==> src/rtl/cam_gen_pkg.sv <==
// ============================================================================
//  Module      : cam_gen_pkg
//  Description : Shared encodings and the RGB444 byte-packing helper for the
//                camera stream generator.
//  Revision    : 1.0  initial release
// ============================================================================
`default_nettype none

package cam_gen_pkg;

    localparam logic [1:0] MODE_SOLID = 2'd0;
    localparam logic [1:0] MODE_VBAR  = 2'd1;
    localparam logic [1:0] MODE_HBAR  = 2'd2;
    localparam logic [1:0] MODE_CHECK = 2'd3;

    localparam logic [1:0] ST_IDLE  = 2'd0;
    localparam logic [1:0] ST_RUN   = 2'd1;
    localparam logic [1:0] ST_DRAIN = 2'd2;

    // Even byte carries {0,R}, odd byte carries {G,B}.
    function automatic logic [7:0] rgb444_byte(input logic [11:0] color, input logic odd);
        return odd ? color[7:0] : {4'h0, color[11:8]};
    endfunction

endpackage

`default_nettype wire

==> src/rtl/cam_gen_pattern.sv <==
// ============================================================================
//  Module      : cam_gen_pattern
//  Description : Combinational test-pattern colour select from pixel x/y,
//                the frame-latched mode and the two frame-latched colours.
//  Revision    : 1.0  initial release
// ============================================================================
`default_nettype none

module cam_gen_pattern
    import cam_gen_pkg::*;
#(
    parameter int XW    = 8,
    parameter int YW    = 8,
    parameter int BAR_W = 2
) (
    input  logic [XW-1:0] x_i,
    input  logic [YW-1:0] y_i,
    input  logic [1:0]    mode_i,
    input  logic [11:0]   color_a_i,
    input  logic [11:0]   color_b_i,
    output logic [11:0]   color_o
);

    localparam int c_sh = $clog2(BAR_W);

    // BAR_W is a power of two, so dividing by it is a plain shift.
    logic [XW-1:0] w_xs;
    logic [YW-1:0] w_ys;
    logic          w_sel;

    assign w_xs = x_i >> c_sh;
    assign w_ys = y_i >> c_sh;

    always_comb begin
        w_sel = 1'b0;
        case (mode_i)
            MODE_SOLID: w_sel = 1'b0;
            MODE_VBAR:  w_sel = w_xs[0];
            MODE_HBAR:  w_sel = w_ys[0];
            MODE_CHECK: w_sel = w_xs[0] ^ w_ys[0];
            default:    w_sel = 1'b0;
        endcase
    end

    assign color_o = w_sel ? color_b_i : color_a_i;

endmodule

`default_nettype wire

==> src/rtl/cam_stream_gen.sv <==
// ============================================================================
//  Module      : cam_stream_gen
//  Description : OV7670-style camera stream generator (pclk/vsync/href/RGB444
//                bytes). Define CAM_GEN_FRAME_CNT_EN to enable frame_cnt.
//  Revision    : 1.0  initial release
// ============================================================================
`default_nettype none

module cam_stream_gen
    import cam_gen_pkg::*;
#(
    parameter int H_ACTIVE   = 160,
    parameter int V_ACTIVE   = 120,
    parameter int H_BLANK    = 4,
    parameter int V_BLANK    = 4,
    parameter int VSYNC_ROWS = 2,
    parameter int PCLK_HALF  = 2,
    parameter int BAR_W      = 2
) (
    input  logic        clk,
    input  logic        rst_n,
    input  logic        enable,
    input  logic [1:0]  mode,
    input  logic [11:0] color_a,
    input  logic [11:0] color_b,
    output logic        CAM_pclk,
    output logic        CAM_vsync,
    output logic        CAM_href,
    output logic [7:0]  CAM_px_data,
    output logic        busy,
    output logic [15:0] frame_cnt
);

    localparam int H_TOT = 2 * H_ACTIVE + H_BLANK;
    localparam int V_TOT = V_BLANK + V_ACTIVE;
    localparam int BW    = $clog2(H_TOT + 1);
    localparam int RW    = $clog2(V_TOT + 1);
    localparam int DW    = (PCLK_HALF > 1) ? $clog2(PCLK_HALF) : 1;

    localparam logic [BW-1:0] c_byte_last = BW'(H_TOT - 1);
    localparam logic [BW-1:0] c_href_end  = BW'(2 * H_ACTIVE);
    localparam logic [RW-1:0] c_row_last  = RW'(V_TOT - 1);
    localparam logic [RW-1:0] c_vsync_end = RW'(VSYNC_ROWS);
    localparam logic [RW-1:0] c_act_start = RW'(V_BLANK);
    localparam logic [DW-1:0] c_div_last  = DW'(PCLK_HALF - 1);

    logic [DW-1:0] div_q, div_d;
    logic          pclk_q, pclk_d;
    logic          w_div_wrap, w_fall_tick, w_eof, w_active;
    logic [1:0]    state_q, state_d;
    logic [BW-1:0] byte_q, byte_d;
    logic [RW-1:0] row_q, row_d;
    logic [1:0]    mode_q, mode_d;
    logic [11:0]   ca_q, ca_d, cb_q, cb_d;
    logic          vsync_q, vsync_d, href_q, href_d, busy_q, busy_d;
    logic [7:0]    data_q, data_d;
    logic [BW-1:0] w_px_x;
    logic [RW-1:0] w_px_y;
    logic [11:0]   w_pat_color;
    logic          w_href_n;

    assign w_div_wrap  = (div_q == c_div_last);
    assign div_d       = w_div_wrap ? '0 : div_q + 1'b1;
    assign pclk_d      = w_div_wrap ? ~pclk_q : pclk_q;
    assign w_fall_tick = w_div_wrap & pclk_q;
    assign w_eof       = (row_q == c_row_last) && (byte_q == c_byte_last);

    // FSM state register
    always_ff @(posedge clk or negedge rst_n) begin
        if (!rst_n) begin
            state_q <= ST_IDLE;
        end else begin
            state_q <= state_d;
        end
    end

    // FSM next state; every transition waits for a pclk fall tick
    always_comb begin
        state_d = state_q;
        if (w_fall_tick) begin
            case (state_q)
                ST_IDLE:  if (enable) state_d = ST_RUN;
                ST_RUN:   if (!enable) state_d = w_eof ? ST_IDLE : ST_DRAIN;
                ST_DRAIN: begin
                    if (enable)     state_d = ST_RUN;
                    else if (w_eof) state_d = ST_IDLE;
                end
                default:  state_d = ST_IDLE;
            endcase
        end
    end

    // FSM outputs: position counters and the per-frame pattern latch
    always_comb begin
        byte_d = byte_q;
        row_d  = row_q;
        mode_d = mode_q;
        ca_d   = ca_q;
        cb_d   = cb_q;
        if (w_fall_tick) begin
            if (state_q != ST_IDLE && !w_eof && state_d != ST_IDLE) begin
                if (byte_q == c_byte_last) begin
                    byte_d = '0;
                    row_d  = row_q + 1'b1;
                end else begin
                    byte_d = byte_q + 1'b1;
                end
            end else begin
                byte_d = '0;
                row_d  = '0;
            end
            if (state_d == ST_RUN && (state_q == ST_IDLE || w_eof)) begin
                mode_d = mode;
                ca_d   = color_a;
                cb_d   = color_b;
            end
        end
    end

    assign w_px_x = byte_d >> 1;
    assign w_px_y = row_d - c_act_start;

    cam_gen_pattern #(
        .XW    (BW),
        .YW    (RW),
        .BAR_W (BAR_W)
    ) u_pattern (
        .x_i       (w_px_x),
        .y_i       (w_px_y),
        .mode_i    (mode_d),
        .color_a_i (ca_d),
        .color_b_i (cb_d),
        .color_o   (w_pat_color)
    );

    // Stream outputs describe the position being entered on this fall tick.
    assign w_active = (state_d != ST_IDLE);
    assign w_href_n = w_active && (row_d >= c_act_start) && (byte_d < c_href_end);

    always_comb begin
        vsync_d = vsync_q;
        href_d  = href_q;
        data_d  = data_q;
        busy_d  = busy_q;
        if (w_fall_tick) begin
            vsync_d = w_active && (row_d < c_vsync_end);
            href_d  = w_href_n;
            data_d  = w_href_n ? rgb444_byte(w_pat_color, byte_d[0]) : 8'h00;
            busy_d  = w_active;
        end
    end

    always_ff @(posedge clk or negedge rst_n) begin
        if (!rst_n) begin
            div_q   <= '0;
            pclk_q  <= 1'b0;
            byte_q  <= '0;
            row_q   <= '0;
            mode_q  <= MODE_SOLID;
            ca_q    <= 12'h000;
            cb_q    <= 12'h000;
            vsync_q <= 1'b0;
            href_q  <= 1'b0;
            data_q  <= 8'h00;
            busy_q  <= 1'b0;
        end else begin
            div_q   <= div_d;
            pclk_q  <= pclk_d;
            byte_q  <= byte_d;
            row_q   <= row_d;
            mode_q  <= mode_d;
            ca_q    <= ca_d;
            cb_q    <= cb_d;
            vsync_q <= vsync_d;
            href_q  <= href_d;
            data_q  <= data_d;
            busy_q  <= busy_d;
        end
    end

`ifdef CAM_GEN_FRAME_CNT_EN
    logic [15:0] frame_q;

    always_ff @(posedge clk or negedge rst_n) begin
        if (!rst_n) begin
            frame_q <= 16'h0000;
        end else if (w_fall_tick && state_q != ST_IDLE && w_eof) begin
            frame_q <= frame_q + 16'd1;
        end
    end

    assign frame_cnt = frame_q;
`else
    assign frame_cnt = 16'h0000;
`endif

    assign CAM_pclk    = pclk_q;
    assign CAM_vsync   = vsync_q;
    assign CAM_href    = href_q;
    assign CAM_px_data = data_q;
    assign busy        = busy_q;

endmodule

`default_nettype wire

==> config.mk <==
export PLATFORM = asap7
export DESIGN_NAME = cam_stream_gen
export DESIGN_NICKNAME = d
export VERILOG_FILES = /design/src/rtl/cam_gen_pkg.sv /design/src/rtl/cam_gen_pattern.sv /design/src/rtl/cam_stream_gen.sv
export SDC_FILE = /design/constraint.sdc
export NUM_CORES = 1
export LEC_CHECK = 0
export ABC_CLOCK_PERIOD_IN_PS = 450
export BUFFER_PORTS_ARGS = -buffer_cell BUFx2_ASAP7_75t_R
export CAP_MARGIN = 10
export CORE_MARGIN = 1
export CORE_UTILIZATION = 56
export CORNER = TC
export CTS_CLUSTER_SIZE = 30
export DETAILED_ROUTE_END_ITERATION = 6
export PLACE_DENSITY = 0.88
export SLEW_MARGIN = 5
export SYNTH_ARGS = -nofsm -noshare
export SYNTH_HDL_FRONTEND = slang
export SYNTH_SLANG_ARGS = --single-unit
==> constraint.sdc <==
# times in ps, capacitances in fF
create_clock -name clk -period 450 [get_ports clk]
set_clock_uncertainty 5 [all_clocks]
set_input_delay 67.5 -clock clk [delete_from_list [all_inputs] [get_ports clk]]
set_output_delay 67.5 -clock clk [all_outputs]
set_load 3 [all_outputs]
==> results.sh, run 1 <==
export IMPL_status="finished, final reports clean"
export IMPL_hold_bufs_at_cts=0
export IMPL_clk_pin_slew_ps=35
export IMPL_synth_top_flop_cell="DFFASRHQNx1"
export IMPL_number_of_remaining_drc_errors=0
export IMPL_synth_lib_cells_used_distinct=40
export IMPL_worst_slew_pin_slew_ps=270
export IMPL_relSlewSlack=0.156
export IMPL_first_pass_grt_wire_length_mm=1.38
export IMPL_design_core_area_um2=80.8
export IMPL_maximum_vdd_ir_drop_v=0.00154
export IMPL_power_density_nw_per_um2=5810
export IMPL_m2Wirelength_um=289
export IMPL_worst_setup_path_type="reg2reg"
export IMPL_share_of_the_clock_period_used_by_the_worst_path_after_layout=0.977
export IMPL_route_detailed_vias_per_inst=6.56
export IMPL_nFillCells=421
export IMPL_die_w_um=11.1
export IMPL_start_kind="flop"
export IMPL_asyncSetResetFlopFracSynth=1.00
export IMPL_core_rowCount=33
export IMPL_final_nets=448
export IMPL_power_leakage_nw=38.8
export IMPL_globalRoute_totalOverflow=0
export IMPL_fin_setup_tns_ps=0
export IMPL_grtUsageTotal=0.0853
export IMPL_detail_route_antenna_nets=0
export IMPL_end_kind="flop"
export IMPL_cap_viol_max_count=0
export IMPL_detailroute_wirelength_m3_um=421
export IMPL_dieArea_um2=124
export IMPL_placement_setup_worst_slack_ps=22.3
export IMPL_min_period_ps=440
export IMPL_drt_iter0_drc=102
export IMPL_design_portCount=57
export IMPL_worstReg2RegStart="row_q[4]$_DFF_PN0_"
export IMPL_setup_fix_bufs_post_cts=0
export IMPL_synthCells=316
export IMPL_post_synth_instance_area_um2=46.8
export IMPL_post_route_cells_drive_above_1_share=0.300
export IMPL_ys_warn_count=1
export IMPL_cp_required_ps=491
export IMPL_hp_class="in2reg"
export IMPL_diodes=0
export IMPL_cts_root_to_sink_buffers=2
export IMPL_rsz0062_at_grt="false"
export IMPL_clk_root_buffer_cell="BUFx2"
export IMPL_detailedRoute_firstPassIterationCount=4
export IMPL_post_dr_wirelength_cell_um=1.70
export IMPL_hold_violations=0
export IMPL_detailroute_via_count=3213
export IMPL_clk_insertion_delay_late_ps=63
export IMPL_tritoncts_num_buffers=9
export IMPL_gp_routability_congestion=0.563
export IMPL_tritoncts="built"
export IMPL_detailroute_wirelength_m4_um=85
export IMPL_critPathMaxFanout=14
export IMPL_final_max_slew_viol_count=0
export IMPL_floorplan_initialDensity=0.579
export IMPL_worst_ep_arrival_time_ps=481
export IMPL_syn_area_per_cell_um2=0.148
export IMPL_grt_max_degree=58
export IMPL_buffer_ports_inserted=40
export IMPL_setup_viol=0
export IMPL_cts_sinks=57
export IMPL_place_hpwl_um=633
export IMPL_grt_pass1_vias=3039
export IMPL_cp_startpoint="row_q[4]$_DFF_PN0_"
export IMPL_cts_resizes=0
export IMPL_fin_worst_setup_slack_ps=10.2
export IMPL_hold_path_startpoint="color_b[5]"
export IMPL_dieHeight_um=11.1
export IMPL_area_growth_syn_to_layout_pct=16.9
export IMPL_fmax_mhz=2270
export IMPL_detail_route_wirelength_um=832
export IMPL_cts_htree_levels=3
export IMPL_seq_area_frac_synth=0.461
export IMPL_synth_seq_cells=57
==> cells in the mapped netlist, types with 3 or more instances <==
library cell,instances,share of area
AND3x1,17,0.032
XNOR2x2,4,0.014
OR5x1,3,0.0075
AO221x1,5,0.016
AND2x2,4,0.0075
XOR2x2,5,0.017
AOI21x1,5,0.012
OA21x2,24,0.052
INVx1,32,0.030
BUFx2,25,0.039
OAI21x1,12,0.030
NOR2x1,17,0.032
NAND3x1,3,0.010
OR2x2,11,0.021
OR4x1,5,0.011
AO32x1,3,0.0075
DFFASRHQNx1,57,0.46
AO21x1,16,0.030
NAND2x1,23,0.043
OAI22x1,4,0.012
AO222x2,4,0.015
OR3x1,12,0.022
==> layout make-up <==
type                            count  area [um2]  area share
Tap cell                           66        1.92      0.0352
Tie cell                           73        3.19      0.0583
Inverter                           32        1.40      0.0256
Timing Repair Buffer               51        3.94      0.0719
Sequential cell                    57        21.6       0.395
Clock inverter                      5       0.467     0.00852
Multi-Input combinational cell    195        21.3       0.389
Clock buffer                       11       0.933      0.0170
==> critical path: stages (launching register included) <==
cell,delay [ps]
DFFASRHQNx1,78
OR4x1,59
OR3x1,48
OA31x2,31
OA21x2,25
OR4x2,67
NAND2x1,52
AO21x1,30
AO222x2,25
==> layout by cell type, fill, tap and decap left out, types with 2 or more instances in the layout <==
cell and count:
BUFx3 10, AO22x1 2, TIELOx1 16, NAND3x1 3, OR2x2 11, AND3x1 17
AND5x1 2, AO221x1 5, OR3x1 12, XOR2x2 5, OA21x2 24, DFFASRHQNx1 57
BUFx2 50, AO222x2 4, AOI211x1 2, INVx4 2, NOR2x1 17, XNOR2x2 4
NAND2x1 23, INVx1 32, AO31x2 2, AND2x2 4, OAI21x1 12, AOI21x1 5
OR5x1 3, OAI22x1 4, AO21x1 16, OA211x2 2, OR4x1 5, AO32x1 3
TIEHIx1 57
==> metrics by stage <==
step	std cells	util	area (um2)	power, W	hold slack (ps)
2_1_floorplan	387	-	49.9	0.000209	41.3
3_3_place_gp	474	0.660	53.3	0.000220	52.0
3_5_place_dp	474	0.660	53.3	0.000222	52.3
4_1_cts	490	0.677	54.7	0.000318	15.1
5_1_grt	490	0.677	54.7	0.000328	10.4
6_report	490	0.677	54.7	0.000318	16.3
==> state kept, by name (all words and copies together), names as in the netlist <==
signal,count
ca_q,12
cb_q,12
byte_q,9
CAM_px_data,8
row_q,7
mode_q,2
state_q,2
CAM_href,1
CAM_pclk,1
CAM_vsync,1
busy,1
div_q,1
==> per-layer routing <==
| layer | GRT usage | part of all wire | vias to the layer above |
|---|---|---|---|
| M7 | 0 | 0 | - |
| M6 | 0 | 0 | 0 |
| M5 | 0.0339 | 0.043 | 0 |
| M4 | 0.0287 | 0.10 | 45 |
| M3 | 0.170 | 0.51 | 207 |
| M2 | 0.187 | 0.35 | 1751 |
| M1 | - | - | 1210 |
==> final timing paths <==
check,endpoint,slack (ps),cells past startpoint
worst min register to register,CAM_px_data[5]$_DFFE_PN0P_,50,1
worst min-delay path,cb_q[5]$_DFF_PN0_,16,3
max in group asynchronous,CAM_pclk$_DFFE_PN0P_,336,1
min in group asynchronous,row_q[3]$_DFF_PN0_,35,1
worst max-delay path,CAM_px_data[2]$_DFFE_PN0P_,10,8
worst max register to register,CAM_px_data[2]$_DFFE_PN0P_,10,8
==> power breakdown <==
group | switching (W) | internal (W) | leakage [nW] | total, W
sequential | 0.00000935 | 0.000134 | 9.56 | 0.000144
combinational | 0.0000386 | 0.0000364 | 27.7 | 0.0000750
clock | 0.0000618 | 0.0000373 | 1.55 | 0.0000991
total | 0.000110 | 0.000208 | 38.8 | 0.000318
==> cell families (layout without fill, tap and decap cells) <==
group,after synthesis,after routing,synth area share
compound gates,86,86,0.223
xor+xnor,10,10,0.0346
buf+inv,62,99,0.0825
flops,57,57,0.461
other cells,2,73,0.00187
simple gates,99,99,0.196
Power figures use the tool's default switching activity.
==> run 2, diff against run 1 <==
CORE_UTILIZATION = 40   (was 56)
PLACE_DENSITY = 0.69   (was 0.88)
==> run 2 against run 1 <==
Combinational power rose by 0.9%. Die area is 32% higher. Global-route usage decreased by 1.9 points. Design area grew 2.3%. Count of clock-buffer cells in the layout is 2 higher. Routed wire length increased by 3.8%. Clock power grew 26%. Critical path depth rose by 2. Worst hold slack gained 5.4 ps. Worst setup slack better by 19 ps. Largest cell class unchanged. Largest power group unchanged. Highest routed layer unchanged.
==> results.sh, run 2 (synthesized netlist as in run 1, its figures left out) <==
export IMPL_core_rowCount=39
export IMPL_m2Wirelength_um=332
export IMPL_cts_sinks=57
export IMPL_drt_iter0_drc=79
export IMPL_place_hpwl_um=671
export IMPL_number_of_remaining_drc_errors=0
export IMPL_die_w_um=12.8
export IMPL_first_pass_grt_wire_length_mm=1.42
export IMPL_fin_setup_tns_ps=0
export IMPL_critPathMaxFanout=14
export IMPL_worst_slew_pin_slew_ps=278
export IMPL_setup_viol=0
export IMPL_finish_utilization=0.495
export IMPL_cts_resizes=0
export IMPL_floorplan_initialDensity=0.414
export IMPL_gp_routability_congestion=0.550
export IMPL_worst_ep_arrival_time_ps=470
export IMPL_post_dr_wirelength_cell_um=1.70
export IMPL_post_route_cells_drive_above_1_share=0.308
export IMPL_tritoncts_num_buffers=9
export IMPL_hold_bufs_at_cts=0
export IMPL_start_kind="flop"
export IMPL_relSlewSlack=0.132
export IMPL_power_density_nw_per_um2=6160
export IMPL_design_core_area_um2=113
export IMPL_setup_fix_bufs_post_cts=0
export IMPL_detailroute_via_count=3218
export IMPL_power_leakage_nw=40.8
export IMPL_route_detailed_vias_per_inst=6.35
export IMPL_detailedRoute_firstPassIterationCount=3
export IMPL_buffer_ports_inserted=40
export IMPL_final_max_slew_viol_count=0
export IMPL_final_cell_mix="57 x DFFASRHQNx1, 57 x TIEHIx1, 41 x BUFx2"
export IMPL_status="finished, final reports clean"
export IMPL_placement_setup_worst_slack_ps=37.3
export IMPL_dieArea_um2=164
export IMPL_design_portCount=57
export IMPL_final_hold_worst_slack_ps=21.7
export IMPL_dieHeight_um=12.8
export IMPL_hp_class="in2reg"
export IMPL_cp_required_ps=499
export IMPL_tritoncts="built"
export IMPL_fin_worst_setup_slack_ps=29.5
export IMPL_min_period_ps=420
export IMPL_share_of_the_clock_period_used_by_the_worst_path_after_layout=0.934
export IMPL_fmax_mhz=2380
export IMPL_detailroute_wirelength_m4_um=77
export IMPL_rsz0062_at_grt="false"
export IMPL_maximum_vdd_ir_drop_v=0.00190
export IMPL_clk_insertion_delay_late_ps=61
export IMPL_cts_htree_levels=3
export IMPL_detail_route_wirelength_um=864
export IMPL_placed_insts=491
export IMPL_largest_registers="ca_q: 12 flops, cb_q: 12 flops, byte_q: 9 flops"
export IMPL_detail_route_antenna_nets=0
export IMPL_clk_pin_slew_ps=22
export IMPL_fin_cells=507
export IMPL_grtUsageTotal=0.0662
export IMPL_diodes=0
export IMPL_clk_root_buffer_cell="BUFx4"
export IMPL_detailroute_wirelength_m3_um=425
export IMPL_cts_root_to_sink_buffers=2
export IMPL_r2r_slack_ps=30
export IMPL_hold_violations=0
export IMPL_end_kind="flop"
export IMPL_grt_pass1_vias=3056
export IMPL_globalRoute_totalOverflow=0
export IMPL_grt_max_degree=58
export IMPL_cap_viol_max_count=0
export IMPL_worst_setup_path_type="reg2reg"
export IMPL_final_nets=453
export IMPL_area_growth_syn_to_layout_pct=19.6
[run 2: changes by cell type in the layout (fill, tap and decap cells not counted), moves of 2 or more]
cell | before | now
BUFx3 | 10 | 15
BUFx10 | 1 | 3
BUFx4 | 0 | 9
BUFx2 | 50 | 41
[run 2: area by class of cell]
cell class | count | area (um2)
Fill cell | 601 | 57.2
Sequential cell | 57 | 21.6
Multi-Input combinational cell | 195 | 21.3
Timing Repair Buffer | 56 | 4.43
Tie cell | 73 | 3.19
Tap cell | 78 | 2.27
Clock buffer | 13 | 1.57
Inverter | 32 | 1.40
Clock inverter | 3 | 0.248
[run 2: stage by stage]
stage | area [um2] | total power, W
floorplan | 49.9 | 0.000209
CTS | 56.0 | 0.000346
global placement | 54.2 | 0.000221
global route | 56.0 | 0.000356
finish | 56.0 | 0.000345
detailed placement | 54.2 | 0.000223
[run 2: power by group]
part,internal [W],switching (W)
registers,0.000135,0.00000910
logic,0.0000371,0.0000386
clock network,0.0000668,0.0000581
total,0.000239,0.000106
[run 2: critical path, stage by stage, from the launching register on]
cell	delay (ps)
DFFASRHQNx1	62
BUFx3	28
NOR2x1	17
AND5x1	56
AO221x1	48
AOI22x1	14
OR4x2	70
NAND2x1	45
BUFx3	31
OA21x2	23
OAI22x1	11
[run 2: per-layer routing]
metal,global-route usage,up-vias,share of wire
M4,0.0255,38,0.089
M2,0.148,1793,0.38
M1,-,1220,-
M7,0,-,0
M6,0,0,0
M5,0.0198,0,0.034
M3,0.131,167,0.49
[run 2: path summary, 6_finish.rpt]
check / start / end / cells after the start
setup / recovery: byte_q[0]$_DFF_PN0_ / CAM_px_data[5]$_DFFE_PN0P_ / 10
hold / removal: color_b[5] / cb_q[5]$_DFF_PN0_ / 3
setup reg to reg: byte_q[0]$_DFF_PN0_ / CAM_px_data[5]$_DFFE_PN0P_ / 10
hold reg to reg: CAM_px_data[7]$_DFFE_PN0P_ / CAM_px_data[7]$_DFFE_PN0P_ / 1
max in group asynchronous: rst_n / byte_q[7]$_DFF_PN0_ / 1
min in group asynchronous: rst_n / row_q[6]$_DFF_PN0_ / 1
==> run 3, diff against run 2 <==
CORE_ASPECT_RATIO = 1.4   (was unset)
MAX_ROUTING_LAYER = M5   (was unset)
==> run 3 against run 2 <==
Count of clock-buffer cells in the layout did not move. Largest power group unchanged. Largest cell class unchanged. Clock power shrank 9%. Combinational power shrank 1%. Non-clock buffer count is 4 lower. Via count decreased by 0.93%.
==> results.sh, run 3 (synthesized netlist as in run 1, its figures left out) <==
export IMPL_cts_htree_levels=3
export IMPL_detailroute_via_count=3188
export IMPL_buffer_ports_inserted=40
export IMPL_cp_required_ps=499
export IMPL_timing_critical_path_slowest_stage_cell="OR4x2"
export IMPL_start_kind="flop"
export IMPL_diodes=0
export IMPL_drt_iter0_drc=73
export IMPL_fmax_mhz=2330
export IMPL_grt_max_degree=58
export IMPL_worst_slew_pin_slew_ps=256
export IMPL_final_nets=449
export IMPL_placed_insts=503
export IMPL_area_growth_syn_to_layout_pct=19.5
export IMPL_grt_pass1_vias=3097
export IMPL_fin_setup_tns_ps=0
export IMPL_clk_root_buffer_cell="BUFx4"
export IMPL_gp_routability_congestion=0.631
export IMPL_tritoncts="built"
export IMPL_power_leakage_nw=39.7
export IMPL_post_route_cells_drive_above_1_share=0.302
export IMPL_m2Wirelength_um=298
export IMPL_power_density_nw_per_um2=5940
export IMPL_cp_cell_sequence="INVx1, OR5x1, OR4x1, XNOR2x1, OR4x2, AND2x2, OA21x2, AO222x2"
export IMPL_core_rowCount=47
export IMPL_hp_class="in2reg"
export IMPL_clk_insertion_delay_late_ps=60
export IMPL_detailroute_wirelength_m3_um=469
export IMPL_dieHeight_um=14.8
export IMPL_detailedRoute_firstPassIterationCount=4
export IMPL_cp_slowest_stage_delay_ps=71
export IMPL_floorplan_initialDensity=0.407
export IMPL_setup_fix_bufs_post_cts=0
export IMPL_rsz0062_at_grt="false"
export IMPL_tritoncts_num_buffers=9
export IMPL_post_dr_wirelength_cell_um=1.68
export IMPL_finalInstanceArea_um2=56.0
export IMPL_postPlaceCellArea_um2=54.2
export IMPL_end_kind="flop"
export IMPL_critPathMaxFanout=14
export IMPL_maximum_vdd_ir_drop_v=0.00136
export IMPL_min_period_ps=429
export IMPL_first_pass_grt_wire_length_mm=1.41
export IMPL_place_hpwl_um=673
export IMPL_dieArea_um2=165
export IMPL_hold_violations=0
export IMPL_route_detailed_vias_per_inst=6.15
export IMPL_worst_setup_path_type="reg2reg"
export IMPL_design_portCount=57
export IMPL_final_max_slew_viol_count=0
export IMPL_hold_bufs_at_cts=0
export IMPL_detailroute_wirelength_m4_um=53
export IMPL_share_of_the_clock_period_used_by_the_worst_path_after_layout=0.953
export IMPL_cap_viol_max_count=0
export IMPL_nFillCells=601
export IMPL_final_cell_mix="57 x DFFASRHQNx1, 57 x TIEHIx1, 41 x BUFx2"
export IMPL_cts_resizes=0
export IMPL_relSlewSlack=0.199
export IMPL_cts_sinks=57
export IMPL_largest_registers="ca_q: 12 flops, cb_q: 12 flops, byte_q: 9 flops"
export IMPL_design_core_area_um2=115
export IMPL_fin_cells=518
export IMPL_status="finished, final reports clean"
export IMPL_clk_pin_slew_ps=20
export IMPL_grtUsageTotal=0.0887
export IMPL_die_w_um=11.1
export IMPL_number_of_remaining_drc_errors=0
export IMPL_globalRoute_totalOverflow=0
export IMPL_final_hold_worst_slack_ps=23.8
export IMPL_setup_viol=0
export IMPL_cts_root_to_sink_buffers=2
export IMPL_detail_route_wirelength_um=871
export IMPL_worst_ep_arrival_time_ps=478
export IMPL_detail_route_antenna_nets=0
==> run 3: power breakdown <==
| group | internal, W | switching (W) |
|---|---|---|
| logic | 0.0000361 | 0.0000385 |
| registers | 0.000135 | 0.00000916 |
| clock network | 0.0000618 | 0.0000519 |
| total | 0.000233 | 0.0000996 |
==> run 3: critical path, delay by kind of cell, from the launching register on <==
kind	cells	cell delay, ps
AO/OA/AOI/OAI	2	66
XOR/XNOR	1	27
AND/OR/NAND/NOR	4	228
flip-flops	1	70
buffers and inverters	1	24
==> run 3: area by class of cell <==
class                      instances  area (um2)  area share
timing repair buffer              52        4.02      0.0719
tie                               73        3.19      0.0571
clock buffer                      13        1.52      0.0271
multi-input combinational        195        21.3       0.381
tap                               94        2.74      0.0490
clock inverter                     2       0.146     0.00261
inverter                          32        1.40      0.0250
sequential                        57        21.6       0.386
==> run 3: worst paths after layout <==
| kind | startpoint | endpoint | slack (ps) | cells past startpoint |
|---|---|---|---|---|
| setup / recovery | byte_q[2]$_DFF_PN0_ | CAM_px_data[0]$_DFFE_PN0P_ | 21 | 8 |
| hold / removal | color_b[6] | cb_q[6]$_DFF_PN0_ | 24 | 3 |
| setup reg to reg | byte_q[2]$_DFF_PN0_ | CAM_px_data[0]$_DFFE_PN0P_ | 21 | 8 |
| hold reg to reg | cb_q[4]$_DFF_PN0_ | cb_q[4]$_DFF_PN0_ | 52 | 1 |
| max in group asynchronous | rst_n | byte_q[7]$_DFF_PN0_ | 337 | 1 |
| min in group asynchronous | rst_n | cb_q[1]$_DFF_PN0_ | 48 | 1 |
==> run 3: per-stage QoR <==
step | utilization | power (W) | setup slack (ps)
3_5_place_dp | 0.471 | 0.000221 | 13.4
3_3_place_gp | 0.471 | 0.000221 | 22.6
2_1_floorplan | - | 0.000209 | 23.7
5_1_grt | 0.486 | 0.000344 | 10.3
4_1_cts | 0.486 | 0.000334 | 7.82
6_report | 0.486 | 0.000333 | 21.0
==> run 3: layer usage <==
metal,up-vias,share of wire,track usage
M3,167,0.54,0.151
M1,1211,-,-
M4,56,0.061,0.0175
M5,0,0.056,0.0349
M2,1754,0.34,0.128
M6,0,0,-
M7,-,0,-
